<file path="src/rtl/mc_control_fsm.sv">
// Multi-cycle RISC-V control FSM: sequences fetch/decode/execute/memory/writeback and drives data_path controls.
// Define MC_MEM_WAIT_EN to enable the mem_ready wait-state handshake and the memory timeout counter.
module mc_control_fsm #(
    parameter int unsigned n           = 32,
    parameter int unsigned MEM_TIMEOUT = 16,
    parameter int unsigned CNT_W       = $clog2(MEM_TIMEOUT + 1)
) (
    input  logic         clk,
    input  logic         reset,
    input  logic [n-1:0] inst,
    input  logic         mem_ready,
    output logic         pc_write,
    output logic         adr_src,
    output logic         ir_write,
    output logic         mem_write,
    output logic         reg_write,
    output logic         branch,
    output logic [1:0]   result_src,
    output logic [1:0]   alu_src_a,
    output logic [1:0]   alu_src_b,
    output logic [1:0]   ALUOp,
    output logic         retire,
    output logic         mem_err,
    output logic [3:0]   state
);

    localparam logic [3:0] S_FETCH    = 4'd0;
    localparam logic [3:0] S_DECODE   = 4'd1;
    localparam logic [3:0] S_MEMADR   = 4'd2;
    localparam logic [3:0] S_MEMREAD  = 4'd3;
    localparam logic [3:0] S_MEMWB    = 4'd4;
    localparam logic [3:0] S_MEMWRITE = 4'd5;
    localparam logic [3:0] S_EXECUTER = 4'd6;
    localparam logic [3:0] S_EXECUTEI = 4'd7;
    localparam logic [3:0] S_ALUWB    = 4'd8;
    localparam logic [3:0] S_BEQ      = 4'd9;
    localparam logic [3:0] S_JAL      = 4'd10;
    localparam logic [3:0] S_ERROR    = 4'd15;

    localparam logic [6:0] OP_LOAD   = 7'b0000011;
    localparam logic [6:0] OP_STORE  = 7'b0100011;
    localparam logic [6:0] OP_R      = 7'b0110011;
    localparam logic [6:0] OP_I      = 7'b0010011;
    localparam logic [6:0] OP_BRANCH = 7'b1100011;
    localparam logic [6:0] OP_JAL    = 7'b1101111;

    logic [3:0] state_q, state_d;
    logic       mem_err_q, mem_err_d;
    logic       rdy;
    logic       timeout;
    logic [6:0] opcode;

    // Only the opcode field steers the sequence.
    logic [n-8:0] unused_inst;
    assign unused_inst = inst[n-1:7];
    assign opcode      = inst[6:0];

`ifdef MC_MEM_WAIT_EN
    logic [CNT_W-1:0] wait_cnt_q, wait_cnt_d;
    logic             in_mem_state;

    assign rdy          = mem_ready;
    assign in_mem_state = (state_q == S_FETCH) || (state_q == S_MEMREAD) || (state_q == S_MEMWRITE);
    assign timeout      = in_mem_state && !mem_ready && (wait_cnt_q == CNT_W'(MEM_TIMEOUT - 1));

    // Counts consecutive not-ready cycles while parked in one memory state.
    always_comb begin
        wait_cnt_d = '0;
        if (in_mem_state && !mem_ready && (state_d == state_q)) begin
            wait_cnt_d = wait_cnt_q + CNT_W'(1);
        end
    end

    always_ff @(posedge clk or posedge reset) begin
        if (reset) begin
            wait_cnt_q <= '0;
        end else begin
            wait_cnt_q <= wait_cnt_d;
        end
    end
`else
    // Memory always completes in one cycle; timeout configuration is kept only for port/parameter compatibility.
    logic [CNT_W:0] unused_cfg;
    assign unused_cfg = {mem_ready, CNT_W'(MEM_TIMEOUT)};
    assign rdy        = 1'b1;
    assign timeout    = 1'b0;
`endif

    always_ff @(posedge clk or posedge reset) begin
        if (reset) begin
            state_q   <= S_FETCH;
            mem_err_q <= 1'b0;
        end else begin
            state_q   <= state_d;
            mem_err_q <= mem_err_d;
        end
    end

    // Next-state and Moore output decode; reset forces every control low.
    always_comb begin
        state_d    = state_q;
        pc_write   = 1'b0;
        adr_src    = 1'b0;
        ir_write   = 1'b0;
        mem_write  = 1'b0;
        reg_write  = 1'b0;
        branch     = 1'b0;
        result_src = 2'b00;
        alu_src_a  = 2'b00;
        alu_src_b  = 2'b00;
        ALUOp      = 2'b00;
        retire     = 1'b0;

        case (state_q)
            S_FETCH: begin
                if (timeout)  state_d = S_ERROR;
                else if (rdy) state_d = S_DECODE;
            end
            S_DECODE: begin
                case (opcode)
                    OP_LOAD, OP_STORE: state_d = S_MEMADR;
                    OP_R:              state_d = S_EXECUTER;
                    OP_I:              state_d = S_EXECUTEI;
                    OP_BRANCH:         state_d = S_BEQ;
                    OP_JAL:            state_d = S_JAL;
                    default:           state_d = S_ERROR;
                endcase
            end
            S_MEMADR:   state_d = (opcode == OP_LOAD) ? S_MEMREAD : S_MEMWRITE;
            S_MEMREAD: begin
                if (timeout)  state_d = S_ERROR;
                else if (rdy) state_d = S_MEMWB;
            end
            S_MEMWB:    state_d = S_FETCH;
            S_MEMWRITE: begin
                if (timeout)  state_d = S_ERROR;
                else if (rdy) state_d = S_FETCH;
            end
            S_EXECUTER, S_EXECUTEI, S_JAL: state_d = S_ALUWB;
            S_ALUWB, S_BEQ:                state_d = S_FETCH;
            S_ERROR:                       state_d = S_ERROR;
            default:                       state_d = S_ERROR;
        endcase

        mem_err_d = mem_err_q || (state_d == S_ERROR);

        if (!reset) begin
            case (state_q)
                S_FETCH: begin
                    alu_src_b  = 2'b10;
                    result_src = 2'b10;
                    ir_write   = rdy;
                    pc_write   = rdy;
                end
                S_DECODE: begin
                    alu_src_a = 2'b01;
                    alu_src_b = 2'b01;
                end
                S_MEMADR: begin
                    alu_src_a = 2'b10;
                    alu_src_b = 2'b01;
                end
                S_MEMREAD: adr_src = 1'b1;
                S_MEMWRITE: begin
                    adr_src   = 1'b1;
                    mem_write = 1'b1;
                    retire    = rdy;
                end
                S_MEMWB: begin
                    result_src = 2'b01;
                    reg_write  = 1'b1;
                    retire     = 1'b1;
                end
                S_EXECUTER: begin
                    alu_src_a = 2'b10;
                    ALUOp     = 2'b10;
                end
                S_EXECUTEI: begin
                    alu_src_a = 2'b10;
                    alu_src_b = 2'b01;
                    ALUOp     = 2'b10;
                end
                S_ALUWB: begin
                    reg_write = 1'b1;
                    retire    = 1'b1;
                end
                S_BEQ: begin
                    alu_src_a = 2'b10;
                    ALUOp     = 2'b01;
                    branch    = 1'b1;
                    retire    = 1'b1;
                end
                S_JAL: begin
                    alu_src_a = 2'b01;
                    alu_src_b = 2'b10;
                    pc_write  = 1'b1;
                end
                default: ;
            endcase
        end
    end

    assign mem_err = mem_err_q;
    assign state   = state_q;

endmodule

</file>
<file path="config.mk">
export PLATFORM = ihp-sg13g2
export DESIGN_NAME = mc_control_fsm
export DESIGN_NICKNAME = d
export VERILOG_FILES = /design/src/rtl/mc_control_fsm.sv
export SDC_FILE = /design/constraint.sdc
export NUM_CORES = 1
export LEC_CHECK = 0
export BUFFER_PORTS_ARGS = -buffer_cell sg13g2_buf_2
export CORE_AREA = 18 18 81 84
export DETAILED_ROUTE_END_ITERATION = 7
export DIE_AREA = 0 0 99 102
export PLACE_DENSITY_LB_ADDON = 0.12
export SYNTH_ARGS = -nofsm -noshare
export SYNTH_HDL_FRONTEND = slang
export SYNTH_SLANG_ARGS = --single-unit
</file>
<file path="constraint.sdc">
create_clock -name clk -period 0.9 [get_ports clk]
set_input_delay 0.18 -clock clk [delete_from_list [all_inputs] [get_ports clk]]
set_output_delay 0.18 -clock clk [all_outputs]
set_load 0.02 [all_outputs]
</file>
<file path="ihp-sg13g2_excerpts/config.mk">
# Excerpt of ihp-sg13g2/config.mk
# The design's config.mk overrides what is set with ?=.
export DONT_USE_CELLS += \
sg13g2_lgcp_1 \
sg13g2_sighold \
sg13g2_slgcp_1 \
sg13g2_dfrbp_2
export MIN_ROUTING_LAYER    ?= Metal2
export MAX_ROUTING_LAYER    ?= Metal5
</file>
<file path="ihp-sg13g2_excerpts/tech.lef">
# Excerpt of ihp-sg13g2/lef/sg13g2_tech.lef
LAYER Metal1
  TYPE ROUTING ;
  DIRECTION HORIZONTAL ;
  PITCH 0.42 ;
  WIDTH 0.16 ;
END Metal1
LAYER Metal2
  TYPE ROUTING ;
  DIRECTION VERTICAL ;
  PITCH 0.48 ;
  WIDTH 0.20 ;
END Metal2
LAYER Metal3
  TYPE ROUTING ;
  DIRECTION HORIZONTAL ;
  PITCH 0.42 ;
  WIDTH 0.20 ;
END Metal3
LAYER Metal4
  TYPE ROUTING ;
  DIRECTION VERTICAL ;
  PITCH 0.48 ;
  WIDTH 0.20 ;
END Metal4
LAYER Metal5
  TYPE ROUTING ;
  DIRECTION HORIZONTAL ;
  PITCH 0.42 ;
  WIDTH 0.20 ;
END Metal5
# Excerpt of ihp-sg13g2/lef/sg13g2_stdcell.lef
SITE CoreSite
  CLASS CORE ;
  SIZE 0.48 BY 3.78 ;
END CoreSite
</file>
<file path="ihp-sg13g2_excerpts/setRC.tcl">
# Excerpt of ihp-sg13g2/setRC.tcl
# Resistance in kohm and capacitance in pF, per um of wire. Final timing uses extracted values instead.
set_layer_rc -layer Metal2 -resistance 2.53519E-03 -capacitance 1.69121E-04
set_layer_rc -layer Metal3 -resistance 1.54329E-03 -capacitance 1.82832E-04
set_layer_rc -layer Metal4 -resistance 6.31424E-04 -capacitance 1.66454E-04
set_layer_rc -layer Metal5 -resistance 6.84051E-04 -capacitance 8.57431E-05
set_wire_rc -signal -resistance 2.07259E-03 -capacitance 1.73072E-04
set_wire_rc -clock -resistance 2.48603E-03 -capacitance 1.44812E-04
</file>
<file path="ihp-sg13g2_excerpts/cells.lib">
/* Excerpt of the cell library that the flow read, with its values unchanged. It holds, for a
   selection of cell families, the type with the most instances after synthesis of run 1. Some cells
   of the worst setup path after layout of run 1 are included. Some of that path's arcs have their
   delay table, with only the index points near the path's slews and loads. Where several tables fit
   an arc's edges, the slowest sets its delay; tables that set no delay on this path are left out.
   The other tables are samples, cut to their first index points. Other cells, attributes and tables
   are omitted. */
/* ihp-sg13g2/lib/sg13g2_stdcell_typ_1p20V_25C.lib */
library (sg13g2_stdcell_typ_1p20V_25C) {
  delay_model : table_lookup;
  capacitive_load_unit (1,pf);
  leakage_power_unit : "1pW";
  time_unit : "1ns";
  voltage_unit : "1V";
  input_threshold_pct_fall : 50;
  input_threshold_pct_rise : 50;
  nom_temperature : 25;
  nom_voltage : 1.2;
  output_threshold_pct_fall : 50;
  output_threshold_pct_rise : 50;
  slew_lower_threshold_pct_fall : 20;
  slew_lower_threshold_pct_rise : 20;
  slew_upper_threshold_pct_fall : 80;
  slew_upper_threshold_pct_rise : 80;
  operating_conditions (sg13g2_stdcell_typ_1p20V_25C) {
    process : 1;
    temperature : 25;
    voltage : 1.2;
  }
  power_lut_template (POWER_7x7ds1) {
    variable_1 : input_transition_time;
    variable_2 : total_output_net_capacitance;
  }
  lu_table_template (TIMING_DELAY_7x7ds1) {
    variable_1 : input_net_transition;
    variable_2 : total_output_net_capacitance;
  }
  power_lut_template (passive_POWER_7x1ds1) {
    variable_1 : input_transition_time;
  }
  cell (sg13g2_a21oi_1) {
    area : 9.072;
    cell_leakage_power : 114.477;
    pin (Y) {
      direction : "output";
      function : "!((A1*A2)+B1)";
      max_capacitance : 0.3;
    }
    pin (A1) {
      direction : "input";
      capacitance : 0.00301392;
    }
    pin (A2) {
      direction : "input";
      capacitance : 0.00304949;
    }
    pin (B1) {
      direction : "input";
      capacitance : 0.00287829;
    }
  }
  cell (sg13g2_a22oi_1) {
    area : 10.8486;
    pin (Y) {
      direction : "output";
      function : "!((A1*A2)+(B1*B2))";
      max_capacitance : 0.3;
      timing () {
        related_pin : "A1";
        timing_sense : negative_unate;
        timing_type : combinational;
        when : "(A2 * B1)";
        cell_fall (TIMING_DELAY_7x7ds1) {
          index_1 ("0.0186, 0.0966");
          index_2 ("0.001, 0.0234");
          values ( \
            "0.0444888, 0.13967", \
            "0.0760862, 0.181709" \
          );
        }
      }
    }
    pin (A1) {
      direction : "input";
      capacitance : 0.00310361;
    }
    pin (A2) {
      direction : "input";
      capacitance : 0.00309569;
    }
    pin (B1) {
      direction : "input";
      capacitance : 0.00303787;
    }
    pin (B2) {
      direction : "input";
      capacitance : 0.00301539;
    }
  }
  cell (sg13g2_and2_1) {
    area : 9.072;
    cell_leakage_power : 137.61;
    pin (X) {
      direction : "output";
      function : "(A*B)";
      max_capacitance : 0.3;
    }
    pin (A) {
      direction : "input";
      capacitance : 0.00254256;
    }
    pin (B) {
      direction : "input";
      capacitance : 0.00253612;
    }
  }
  cell (sg13g2_buf_2) {
    area : 9.072;
    pin (X) {
      direction : "output";
      function : "A";
      max_capacitance : 0.6;
      timing () {
        related_pin : "A";
        timing_sense : positive_unate;
        timing_type : combinational;
        cell_rise (TIMING_DELAY_7x7ds1) {
          index_1 ("0.0186, 0.0966, 0.174");
          index_2 ("0.001, 0.0468");
          values ( \
            "0.0560683, 0.126202", \
            "0.0935084, 0.164723", \
            "0.117733, 0.190429" \
          );
        }
        cell_fall (TIMING_DELAY_7x7ds1) {
          index_1 ("0.0186, 0.0966");
          index_2 ("0.001, 0.0468");
          values ( \
            "0.0610477, 0.122568", \
            "0.0973287, 0.160149" \
          );
        }
      }
    }
    pin (A) {
      direction : "input";
      capacitance : 0.00261926;
    }
  }
  cell (sg13g2_dfrbpq_1) {
    area : 48.9888;
    cell_leakage_power : 510.516;
    pin (Q) {
      direction : "output";
      function : "IQ";
      max_capacitance : 0.3;
    }
    pin (CLK) {
      direction : "input";
      capacitance : 0.00276968;
      internal_power () {
        rise_power (passive_POWER_7x1ds1) {
          index_1 ("0.0186, 0.0966");
          values ( \
            "0.0110468, 0.0106605" \
          );
        }
      }
    }
    pin (D) {
      direction : "input";
      capacitance : 0.00141962;
    }
    pin (RESET_B) {
      direction : "input";
      capacitance : 0.00508666;
    }
    ff (IQ,IQN) {
      clear : "RESET_B'";
      clocked_on : "CLK";
      next_state : "D";
    }
  }
  cell (sg13g2_dfrbpq_2) {
    area : 50.8032;
    pin (Q) {
      direction : "output";
      function : "IQ";
      max_capacitance : 0.6;
      timing () {
        related_pin : "CLK";
        timing_sense : non_unate;
        timing_type : rising_edge;
        cell_fall (TIMING_DELAY_7x7ds1) {
          index_1 ("0.0186, 0.0966, 0.174");
          index_2 ("0.001, 0.0468, 0.078");
          values ( \
            "0.166796, 0.229169, 0.264228", \
            "0.204373, 0.266674, 0.301771", \
            "0.229688, 0.291984, 0.327085" \
          );
        }
      }
    }
    pin (CLK) {
      direction : "input";
      capacitance : 0.00277906;
    }
    pin (D) {
      direction : "input";
      capacitance : 0.00142328;
    }
    pin (RESET_B) {
      direction : "input";
      capacitance : 0.00513072;
    }
    ff (IQ,IQN) {
      clear : "RESET_B'";
      clocked_on : "CLK";
      next_state : "D";
    }
  }
  cell (sg13g2_nand2_1) {
    area : 7.2576;
    cell_leakage_power : 81.2456;
    pin (Y) {
      direction : "output";
      function : "!(A*B)";
      max_capacitance : 0.3;
    }
    pin (A) {
      direction : "input";
      capacitance : 0.00288593;
    }
    pin (B) {
      direction : "input";
      capacitance : 0.00297812;
    }
  }
  cell (sg13g2_nor2_1) {
    area : 7.2576;
    pin (Y) {
      direction : "output";
      function : "!(A+B)";
      max_capacitance : 0.3;
      timing () {
        related_pin : "A";
        timing_sense : negative_unate;
        timing_type : combinational;
        cell_rise (TIMING_DELAY_7x7ds1) {
          index_1 ("0.0186, 0.0966");
          index_2 ("0.001, 0.0234");
          values ( \
            "0.0419479, 0.172917", \
            "0.0656106, 0.20404" \
          );
        }
      }
    }
    pin (A) {
      direction : "input";
      capacitance : 0.00304068;
    }
    pin (B) {
      direction : "input";
      capacitance : 0.00291906;
    }
  }
  cell (sg13g2_nor2b_2) {
    area : 12.7008;
    pin (Y) {
      direction : "output";
      function : "!(A+!B_N)";
      max_capacitance : 0.6;
      timing () {
        related_pin : "A";
        timing_sense : negative_unate;
        timing_type : combinational;
        cell_rise (TIMING_DELAY_7x7ds1) {
          index_1 ("0.0186, 0.0966");
          index_2 ("0.001, 0.0468");
          values ( \
            "0.0307219, 0.166918", \
            "0.0513053, 0.202243" \
          );
        }
      }
    }
    pin (A) {
      direction : "input";
      capacitance : 0.00567165;
    }
    pin (B_N) {
      direction : "input";
      capacitance : 0.00268047;
    }
  }
  cell (sg13g2_nor4_1) {
    area : 10.8864;
    cell_leakage_power : 99.7618;
    pin (Y) {
      direction : "output";
      function : "!(A+B+C+D)";
      max_capacitance : 0.3;
      internal_power () {
        related_pin : "D";
        rise_power (POWER_7x7ds1) {
          index_1 ("0.0186, 0.0966");
          index_2 ("0.001, 0.0234, 0.039");
          values ( \
            "0.00387126, 0.00420094, 0.00418836", \
            "0.00368971, 0.00395253, 0.00398547" \
          );
        }
      }
    }
    pin (A) {
      direction : "input";
      capacitance : 0.00298675;
    }
    pin (B) {
      direction : "input";
      capacitance : 0.003003;
    }
    pin (C) {
      direction : "input";
      capacitance : 0.00297233;
    }
    pin (D) {
      direction : "input";
      capacitance : 0.00283259;
    }
  }
}
</file>
# Yosys cells after proc, flatten, opt, wreduce, memory -nomap -nowiden
# Cells that the tools add are included.
# word_totals
ff_bits,5
in_bits,35
out_inout_bits,20
wordCells,56
# op_classes
n_eq_ne,17
n_mux,25
n_reduce_logical,12
# op_table
operator,n
$pmux 4 s6,1
$pmux 4 s5,1
$eq 4x3->1 const B,4
$eq 4x4->1 const B,4
$pmux 2 s2,4
$eq 7x6->1 const B,2
$eq 7x7->1 const B,2
$mux 1,14
$reduce_or 2->1,6
$eq 4x2->1 const B,2
$mux 2,4
$reduce_or 4->1,2
$eq 7x2->1 const B,1
$eq 7x5->1 const B,1
$reduce_or 3->1,2
$eq 4x1->1 const B,1
$logic_not 4->1,1
$mux 3,1
$logic_or 1x1->1,1

# Longest topological paths before layout
# Gate-level depths: netlist of run 1.
# logic_depth
depth_word,6
depth_mapped,5
depth_no_buf,4

# Least setup slack after synthesis of run 1
# Ideal clock, no wire load.
# synth_path
path_kind,reg2out
from,"register state_q[0], in the netlist state[0]"
to,output ALUOp[0]
arrival_time_ns,1.018
required_time_ns,0.720
path_slack_ns,-0.298
stages_incl_launch_ff,5
n_path_buf,2
cell_sequence,dfrbpq_1 > buf_2 > nand2b_1 > nor4_1 > buf_1
# synth_via
elab_chain_cells,4
word_cells_on_any_way,6
cone_classes,eq/ne (3); mux (2); reduce/logical (1)
# synth_lines
element,line_no,rtl
from (decl),47,"logic [3:0] state_q, state_d;"
from (signal assigned),94,state_q <= state_d;
$eq 4x3->1,148,case (state_q)
$reduce_or 2->1 (no line),--,
$pmux 2 s2 (*),148,
$mux 2 (*),147,if (!reset) begin
to (decl),21,"output logic [1:0] ALUOp,"
# Every way passes the cells marked *; elsewhere a longest branch is shown, timed or not.

# Worst setup path after layout of run 1
# layout_path
from,"register state_q[1], in the netlist state[1]"
to,output alu_src_a[1]
# layout_via
elab_chain_cells,4
word_cells_on_any_way,10
cone_classes,eq/ne (6); mux (2); reduce/logical (2)
# layout_lines
element,line_no,rtl
"$eq 4x4->1, or another cell as far along",148,
$reduce_or 4->1 (no line) / $reduce_or 2->1 (equally long branches),--,
$pmux 2 s2 (*),148,
$mux 2 (*),147,
to (decl),19,"output logic [1:0] alu_src_a,"
# Marked as above.

# Cells and area after synthesis of run 1, for the excerpt's cell types
# synth_cells_by_type
cell_type,n,total_area_um2
a21oi_1,7,63.5
nor4_1,6,65.3
and2_1,6,54.4
dfrbpq_1,5,244.9
nand2_1,5,36.3
nor2_1,3,21.8
a22oi_1,2,21.7
buf_2,2,18.1
nor2b_2,1,12.7
types not in the excerpt (24),52,542.5
total,89,1081.3

# Cell delays on the worst setup path of the routed design of run 1
# Loads are pin plus wire capacitance. Wire resistance can move a delay away from a plain table lookup.
# layout_path_start
path_kind,reg2out
launch_clock_arrival_ns,0.1414
# layout_path_arcs
cell_type,arc,edge_in_out,wire_delay_in_ns,input_slew_ns,output_load_pF,cell_delay_ns
dfrbpq_2,CLK to Q,rise to fall,0.0000,0.0353,0.0482,0.2384
buf_2,A to X,fall to fall,0.0006,0.0829,0.0211,0.1184
nor2b_2,A to Y,fall to rise,0.0001,0.0454,0.0138,0.0771
a22oi_1,A1 to Y,rise to fall,0.0001,0.0753,0.0040,0.0810
nor2_1,A to Y,fall to rise,0.0000,0.0577,0.0045,0.0746
buf_2,A to X,rise to rise,0.0000,0.0588,0.0220,0.1077
# layout_path_end
arrival_time_ns,0.8397
required_time_ns,0.7200
path_slack_ns,-0.1197

==> out/results.tsv, run 1 <==
stage	metric	value	unit
detailed_routing	firstDrtPassIters	4	
sta	fmax	981	MHz
worst_setup_path	path_cells	buf_2, nor2b_2, a22oi_1, nor2_1, buf_2	
floorplan	die_h	102	um
worst_setup_path	startpoint	state[1]	
run_status	violations	setup timing	
detailed_routing	drt_iter0_drc	59	
cts	tritoncts	done	
cts	htree_levels	1	
sta	setup-violations-final	17	
cts	numCtsBuffers	3	
power	p_sw	0.0000951	W
floorplan	io_pins	55	
yosys	synth_cell_types	33	
worst_setup_path	path_max_fanout	8	
worst_setup_path	critPathMaxStageDelay	0.24	ns
power	pwr_density_cell	267	nW/um^2
detailed_routing	postRouteAntennaNets	0	
yosys	syn_nets	124	
floorplan	die-area	10100	um^2
worst_setup_path	cp.arrival	0.84	ns
yosys	synth.area.top_cells	dfrbpq_1 (23%), nor4_1 (6.0%), a21oi_1 (5.9%)	
placed_design	post-place-ws	-0.0413	ns
cts	cts_root_buffer	buf_2	
cts	cts_sinks	5	
final_layout	antenna_cells	0	
yosys	synth_seq_cells	5	
worst_setup_path	rr_startpoint	state[1]	
run_status	status	finished with violations	
power	p_leak	147	nW
placed_design	place_congestion	0.512	
floorplan	rows	17	
global_routing	grt_use_total	4.35	%
worst_setup_path	critical_path.slowest_cell	dfrbpq_2	
detailed_routing	viasPerCell	5.15	
power	power_switching_share	20.0	%
sta	rsz0062_at_grt	true	
global_routing	grt_antenna_before_repair	0	
floorplan	dieWidth	99	um
yosys	synth_top_area_share	22.7	%
sta	slew_headroom	94.4	%
yosys	synth_cells	89	
yosys	synth.largest_area_cell	dfrbpq_1	
sta	finClkSkew	0.00173	ns
yosys	seq_area_frac_synth	22.7	%
detailed_routing	vias	767	
power	p_seq_share	58.3	%
final_layout	drive_gt1_share	47.7	%
final_layout	post-route-util	44.4	%
sta	period_share	113	%
detailed_routing	drt_wl_total	3010	um
final_layout	synthToLayoutAreaGrowth	64.6	%
run	max_cap_violations	0	
final_layout	fin_nets	185	
detailed_routing	drc	0	
global_routing	grt-ovfl-total	0	
hold_path	hp-start	mem_err	
floorplan	initial_core_util	27.0	%
sta	fin_ws	-0.120	ns
yosys	yosysWarningCount	1	
detailed_routing	wl_metal2	1780	um
detailed_routing	dr_wl_metal3	1220	um
sta	drv_fanout	0	
worst_setup_path	critPathCaptureType	output pin	
power	internal_power	0.000380	W
placed_design	port_buffers	28	
worst_setup_path	path_buf_inv	2	
sta	worst_pin_slew	0.140	ns
detailed_routing	drt-wirelength-per-cell	20.2	um
worst_setup_path	required	0.72	ns
worst_setup_path	critPathTopFamily	flip-flops	
cts	clk_latency	0.14	ns
hold_path	hold_class	reg -> reg	
yosys	syn_avg_cell_area	12.2	um^2
floorplan	core_area	4010	um^2
global_routing	grt_max_degree	9	
power	pwr-share-comb	16.1	%
sta	hold_viol_final	0	
worst_setup_path	cp-start-kind	flop	
power	clockPowerShare	25.7	%
global_routing	grt_pass1_vias	821	
global_routing	grt_pass1_wl	5000	um
sta	slew_viol_final	0	
power	peakVddDrop	3.63	mV
detailed_routing	wl_metal4	12	um
cts	clk_pin_slew_worst_paths	0.04	ns
placed_design	dp_hpwl	2440	um
worst_setup_path	worst_path_most_repeated_cell	buf_2	
floorplan	n_tap_cell	0	
worst_setup_path	criticalPathCategory	reg -> out	
cts	cts_buffer_depth	2	
sta	min_period	1.02	ns
yosys	syn_area	1080	um^2
layer usage:
metal | part of all wire, % | global-route usage, %
Metal4 | 0.40 | 0
Metal3 | 40 | 6.39
Metal2 | 59 | 11.5
Metal5 | 0 | 0
tightest hold or removal path: stages, from the launching register on:
cell and delay, ns:
dfrbpq_1 0.19, a221oi_1 0.08, a21oi_1 0.04
final cells by class:
| type | instances | area, um^2 |
|---|---|---|
| timing repair buffer | 65 | 657 |
| inverter | 6 | 43.5 |
| fill | 272 | 2230 |
| sequential | 5 | 252 |
| multi-input combinational | 69 | 795 |
| clock buffer | 3 | 27.2 |
| clock inverter | 1 | 5.44 |
cell families (layout without fill, tap and decap cells):
group                  Yosys count  after routing  synth area share [%]
AO/OA/AOI/OAI                   14             14                  12.9
XOR/XNOR                         3              3                  4.03
buffers and inverters           15             75                  11.6
flip-flops                       5              5                  22.7
AND/OR/NAND/NOR                 52             52                  48.8
cells in the mapped netlist, drive strengths merged:
cell type and number:
nand3b 4, a221oi 1, nand3 3, or2 2, and4 2, nand2 6, o21ai 3, nor2b 4
xor2 1, buf 9, nand4 2, dfrbpq 5, a21o 1, or3 2, nand2b 3, a22oi 2
and2 7, xnor2 2, nor2 4, nor3 7, a21oi 7, inv 6, nor4 6
power groups by stage:
stage                     combinational, W  clock [W]  sequential (W)
after global routing             0.0000839   0.000136        0.000277
after CTS                        0.0000729   0.000125        0.000277
after global placement           0.0000661          0        0.000278
after detailed placement         0.0000671          0        0.000278
after floorplan                  0.0000339          0        0.000278
final                            0.0000764   0.000122        0.000277
worst paths after layout:
check | end | slack, ns | cells after the start
max | alu_src_a[1] | -0.12 | 5
min | mem_err | 0.35 | 2
max reg2reg | state[2] | -0.03 | 6
min reg2reg | mem_err | 0.35 | 2
max in group asynchronous | mem_err | 0.45 | 3
min in group asynchronous | state[0] | 0.43 | 3
flip-flops by register name (all words and copies together) (netlist names):
name and count:
state 4, mem_err 1
through the flow:
stage	hold slack (ns)	power [W]	cell area, um^2	setup TNS (ns)	instances
6_report	0.345	0.000476	1780	-1.40	149
5_1_grt	0.386	0.000497	1780	-2.65	149
4_1_cts	0.355	0.000475	1690	-1.68	146
3_5_place_dp	0.341	0.000345	1490	-0.204	134
3_3_place_gp	0.331	0.000344	1490	-0.162	134
2_1_floorplan	0.353	0.000312	1160	-0.626	89
placed cells by master, fill, tap and decap left out, drive strengths merged:
cell type	instances
buf	68
a21oi	7
and2	7
nor3	7
inv	7
nand2	6
nor4	6
dfrbpq	5
nand3b	4
nor2b	4
nor2	4
nand3	3
o21ai	3
nand2b	3
or2	2
xnor2	2
nand4	2
a22oi	2
or3	2
and4	2
a21o	1
a221oi	1
xor2	1
timing repair:
action | CTS | global route
pin swaps | 7 | 7
endpoints found under the setup margin | 17 | 20
gates resized for setup | 15 | 12
setup buffers | 8 | 3
hold buffers | 0 | 0
No activity file was read; power rests on OpenSTA's default activity.
==> run 2: changes to the inputs <==
PLACE_DENSITY_LB_ADDON = 0.08   (was 0.12)
==> run 2 against run 1 <==
Net effect:
- the run still ends with setup timing unresolved
- final cell count up 6.0%
- non-clock buffer count up 9
- utilization up 2.8 points
- count of clock-buffer cells in the layout unchanged
- hold slack worse by 0.015 ns
- wire length up 6.3%
- sequential power about the same
- die area unchanged
- critical path type unchanged
- largest cell class unchanged
- largest power group unchanged
==> out/results.tsv, run 2 (synthesis gave the netlist of run 1 again) <==
stage	metric	value	unit
run_status	status	finished with violations	
run_status	violations	setup timing	
cts	cts_root_buffer	buf_2	
detailed_routing	dr_wl_metal3	1300	um
cts	numCtsBuffers	3	
power	pwr_density_cell	252	nW/um^2
power	power.total	0.000476	W
floorplan	n_tap_cell	0	
cts	hold_buffers	0	
detailed_routing	drt_iter0_drc	25	
floorplan	dieWidth	99	um
sta	rsz0062_at_grt	true	
detailed_routing	firstDrtPassIters	4	
floorplan	io_pins	55	
final_layout	layout_common_cells	buf_2 (34), buf_1 (34), nor4_2 (6), nor3_2 (6), buf_8 (6)	
worst_setup_path	critical_path.slowest_cell	dfrbpq_2	
cts	htree_levels	1	
sta	finClkSkew	0.00403	ns
placed_design	dp_hpwl	2570	um
floorplan	die_h	102	um
global_routing	grt_pass1_wl	5180	um
placed_design	place_congestion	0.509	
cts	clk_pin_slew_worst_paths	0.04	ns
worst_setup_path	criticalPathCategory	reg -> out	
sta	fmax	978	MHz
cts	tritoncts	done	
run	max_cap_violations	0	
hold_path	hold_class	reg -> reg	
floorplan	core_area	4010	um^2
floorplan	die-area	10100	um^2
floorplan	rows	17	
worst_setup_path	critPathCaptureType	output pin	
final_layout	drive_gt1_share	48.7	%
placed_design	port_buffers	28	
sta	setup-violations-final	17	
power	peakVddDrop	5.70	mV
final_layout	largest_reg_flops	4	
final_layout	synthToLayoutAreaGrowth	74.8	%
worst_setup_path	path_cells	xnor2_1, a21oi_2, nor3_2, buf_2	
sta	min_period	1.02	ns
power	p_leak	143	nW
worst_setup_path	path_max_fanout	8	
detailed_routing	vias	807	
detailed_routing	postRouteAntennaNets	0	
detailed_routing	viasPerCell	5.11	
sta	period_share	114	%
global_routing	grt_antenna_before_repair	0	
detailed_routing	wl_metal2	1900	um
sta	fin_ws	-0.122	ns
worst_setup_path	cp.arrival	0.84	ns
sta	totalNegativeSetupSlack	-1.33	ns
detailed_routing	wl_metal4	6	um
detailed_routing	drc	0	
sta	hold_viol_final	0	
final_layout	antenna_cells	0	
sta	slew_viol_final	0	
detailed_routing	drt-wirelength-per-cell	20.3	um
worst_setup_path	required	0.72	ns
global_routing	grt_use_total	4.57	%
worst_setup_path	cp-start-kind	flop	
global_routing	grt_pass1_vias	836	
worst_setup_path	critPathMaxStageDelay	0.24	ns
cts	clk_latency	0.14	ns
detailed_routing	drt_wl_total	3200	um
sta	worst_pin_slew	0.154	ns
sta	hold_ws	0.330	ns
final_layout	fin_nets	194	
sta	slew_headroom	93.8	%
placed_design	dp.cells	137	
floorplan	initial_core_util	27.0	%
detailed_routing	highest_layer	Metal4	
placed_design	post-place-ws	-0.0585	ns
cts	cts_buffer_depth	2	
global_routing	grt-ovfl-total	0	
global_routing	grt_max_degree	9	
final_layout	fin_cells	158	
sta	drv_fanout	0	
cts	cts_sinks	5	
[run 2: area by class of cell]
type / count / area [um^2]
clock inverter: 1 / 5.44
inverter: 6 / 52.6
fill: 264 / 2120
clock buffer: 3 / 27.2
sequential: 5 / 252
timing repair buffer: 74 / 713
multi-input combinational: 69 / 840
[run 2: critical path, delay by kind of cell, from the launching register on]
family                 cells  cell delay, ns
AND/OR/NAND/NOR            1            0.09
AO/OA/AOI/OAI              1            0.09
flip-flops                 1            0.24
buffers and inverters      1            0.11
XOR/XNOR                   1            0.16
[run 2: path summary, 6_finish.rpt]
path                          start            to  slack, ns  cells after the start
setup / recovery           state[2]  alu_src_b[0]      -0.12                      4
hold / removal              mem_err       mem_err       0.33                      2
setup reg to reg           state[2]       mem_err      -0.02                      6
hold reg to reg             mem_err       mem_err       0.33                      2
max in group asynchronous     reset       mem_err       0.38                      3
min in group asynchronous     reset      state[1]       0.49                      3
[run 2: metal layers]
metal   GRT usage (%)  up-vias
Metal1              -      452
Metal2           12.4      351
Metal3           6.47        4
Metal4              0        0
Metal5              0        -
[run 2: repair_timing]
item	in CTS	in global routing
gates resized for setup	16	18
pin swaps	10	15
endpoints found under the setup margin	17	19
setup buffers	9	12
[run 2: power breakdown]
part	total [W]	switching, W	internal [W]
Sequential	0.000277	0.00000366	0.000274
Combinational	0.0000749	0.0000416	0.0000333
Clock	0.000124	0.0000552	0.0000686
[run 2: metrics by stage]
step | cell area, um^2 | utilization (%)
after floorplan | 1160 | -
after global placement | 1520 | 38.0
after detailed placement | 1520 | 38.0
after CTS | 1710 | 42.6
after global routing | 1890 | 47.1
final | 1890 | 47.1
==> run 3: changes to the inputs <==
SKIP_LAST_GASP = 1   (was not set)
==> run 3 against run 2 <==
Net effect:
- the flow still finishes with violations (setup timing)
- register-to-register slack about the same
- sequential cell count unchanged
- critical path depth increased by 1
- maximum frequency increased by 0.81%
- highest routed layer unchanged
==> out/results.tsv, run 3 (synthesis gave the netlist of run 1 again) <==
stage	metric	value	unit
cts	cts_root_buffer	buf_2	
global_routing	top_usage_layer	Metal2	
detailed_routing	viasPerCell	5.08	
global_routing	grt_max_degree	9	
sta	worst_pin_slew	0.154	ns
final_layout	fill_cells	265	
worst_setup_path	reg2reg_to	mem_err	
sta	min_period	1.01	ns
global_routing	use_metal2	12.4	%
power	peakVddDrop	5.70	mV
sta	drv_fanout	0	
worst_setup_path	path_cells	nand2b_2, nor2b_1, nor3_2, and2_2, buf_8	
final_layout	largest_reg_flops	4	
global_routing	metal3_usage	6.47	%
power	pwr_density_cell	253	nW/um^2
detailed_routing	wl_metal2	1900	um
sta	slew_headroom	93.8	%
detailed_routing	wl_metal4	4	um
worst_setup_path	critPathTopFamily	simple AND/OR/NAND/NOR gates	
placed_design	placed_area	1520	um^2
detailed_routing	drt-wirelength-per-cell	20.4	um
detailed_routing	drc	0	
final_layout	final_area	1880	um^2
global_routing	grt_use_total	4.57	%
sta	hold_viol_final	0	
floorplan	core_area	4010	um^2
worst_setup_path	critical_path.slowest_cell	dfrbpq_2	
floorplan	io_pins	55	
floorplan	die_h	102	um
worst_setup_path	cp-start-kind	flop	
cts	htree_levels	1	
global_routing	grt_pass1_wl	5180	um
worst_setup_path	required	0.72	ns
floorplan	n_tap_cell	0	
final_layout	final_common_cell	buf_1	
hold_path	worstHoldEndpoint	mem_err	
worst_setup_path	cp.depth	5	
worst_setup_path	cp.arrival	0.83	ns
run_status	violations	setup timing	
sta	fin_ws	-0.114	ns
final_layout	antenna_cells	0	
sta	slew_viol_final	0	
global_routing	grt-ovfl-total	0	
worst_setup_path	path_buf_inv	1	
worst_setup_path	rrSetupSlack	-0.02	ns
cts	cts_buffer_depth	2	
final_layout	drive_gt1_share	48.4	%
worst_setup_path	path_max_fanout	6	
sta	period_share	113	%
worst_setup_path	critPathMaxStageDelay	0.21	ns
sta	setup-violations-final	17	
floorplan	initial_core_util	27.0	%
placed_design	post-place-ws	-0.0585	ns
hold_path	hold_path_depth	2	
cts	numCtsBuffers	3	
final_layout	multi_input_area	840	um^2
global_routing	grt_util_metal4	0	%
run	max_cap_violations	0	
global_routing	grt_pass1_vias	835	
placed_design	port_buffers	28	
power	p_leak	143	nW
sta	fmax	986	MHz
cts	tritoncts	done	
worst_setup_path	critPathCaptureType	output pin	
cts	clk_latency	0.14	ns
floorplan	dieWidth	99	um
detailed_routing	drt_wl_total	3200	um
floorplan	die-area	10100	um^2
worst_setup_path	rr_startpoint	state[2]	
detailed_routing	drt_iter0_drc	17	
floorplan	rows	17	
detailed_routing	dr_wl_metal3	1300	um
detailed_routing	firstDrtPassIters	3	
cts	cts_sinks	5	
final_layout	synthToLayoutAreaGrowth	74.0	%
sta	totalNegativeSetupSlack	-1.32	ns
final_layout	regArea	252	um^2
worst_setup_path	reg2regPathDepth	6	
detailed_routing	vias	797	
cts	clk_pin_slew_worst_paths	0.03	ns
final_layout	fin_nets	193	
worst_setup_path	criticalPathCategory	reg -> out	
global_routing	grt_antenna_before_repair	0	
sta	finClkSkew	0.00403	ns
detailed_routing	postRouteAntennaNets	0	
placed_design	dp_hpwl	2570	um
final_layout	post-route-util	46.9	%
run_status	status	finished with violations	
hold_path	hold_class	reg -> reg	
sta	rsz0062_at_grt	true	
final_layout	layout_common_cells	buf_1 (34), buf_2 (33), nor4_2 (6), nor3_2 (6), buf_8 (6)	
placed_design	place_congestion	0.509	
hold_path	hp-start	mem_err	
[run 3: stage by stage]
step                hold slack, ns  std cells  power (W)
floorplan                    0.353         89   0.000312
global placement             0.332        137   0.000343
detailed placement           0.333        137   0.000345
CTS                          0.343        149   0.000475
global route                 0.361        157   0.000504
finish                       0.330        157   0.000476
[run 3: routing by layer]
metal,vias up,part of all wire (%)
Metal2,343,59
Metal4,0,0.12
Metal5,-,0
Metal3,2,40
Metal1,452,-
[run 3: final cells by class]
cell class / count / area share, %
clock inverter: 1 / 0.289
multi-input combinational: 69 / 44.6
timing repair buffer: 73 / 37.4
sequential: 5 / 13.4
clock buffer: 3 / 1.45
inverter: 6 / 2.80
[run 3: worst max path at each step]
stage	slack [ns]	endpoint	from
floorplan	-0.14	ALUOp[0]	state[1]
global placement	-0.08	mem_err	state[2]
detailed placement	-0.06	mem_err	state[2]
CTS	-0.12	ALUOp[0]	state[3]
global route	-0.18	alu_src_a[1]	state[2]
finish	-0.11	reg_write	state[3]
[run 3: what timing repair did]
action,in CTS,in global routing
hold buffers,0,0
pin swaps,10,14
gates resized for setup,15,18
endpoints found under the setup margin,17,19
setup buffers,9,12
[run 3: worst register-to-register path, stage by stage (launching register included)]
cell and delay, ns:
dfrbpq_2 0.23, buf_1 0.09, nor2_2 0.06, buf_2 0.10
and2_2 0.12, nand3_1 0.11, a21oi_1 0.08
[run 3: report_power, final]
part | internal [W] | switching, W
Clock | 0.0000686 | 0.0000552
Sequential | 0.000274 | 0.00000363
Combinational | 0.0000333 | 0.0000414
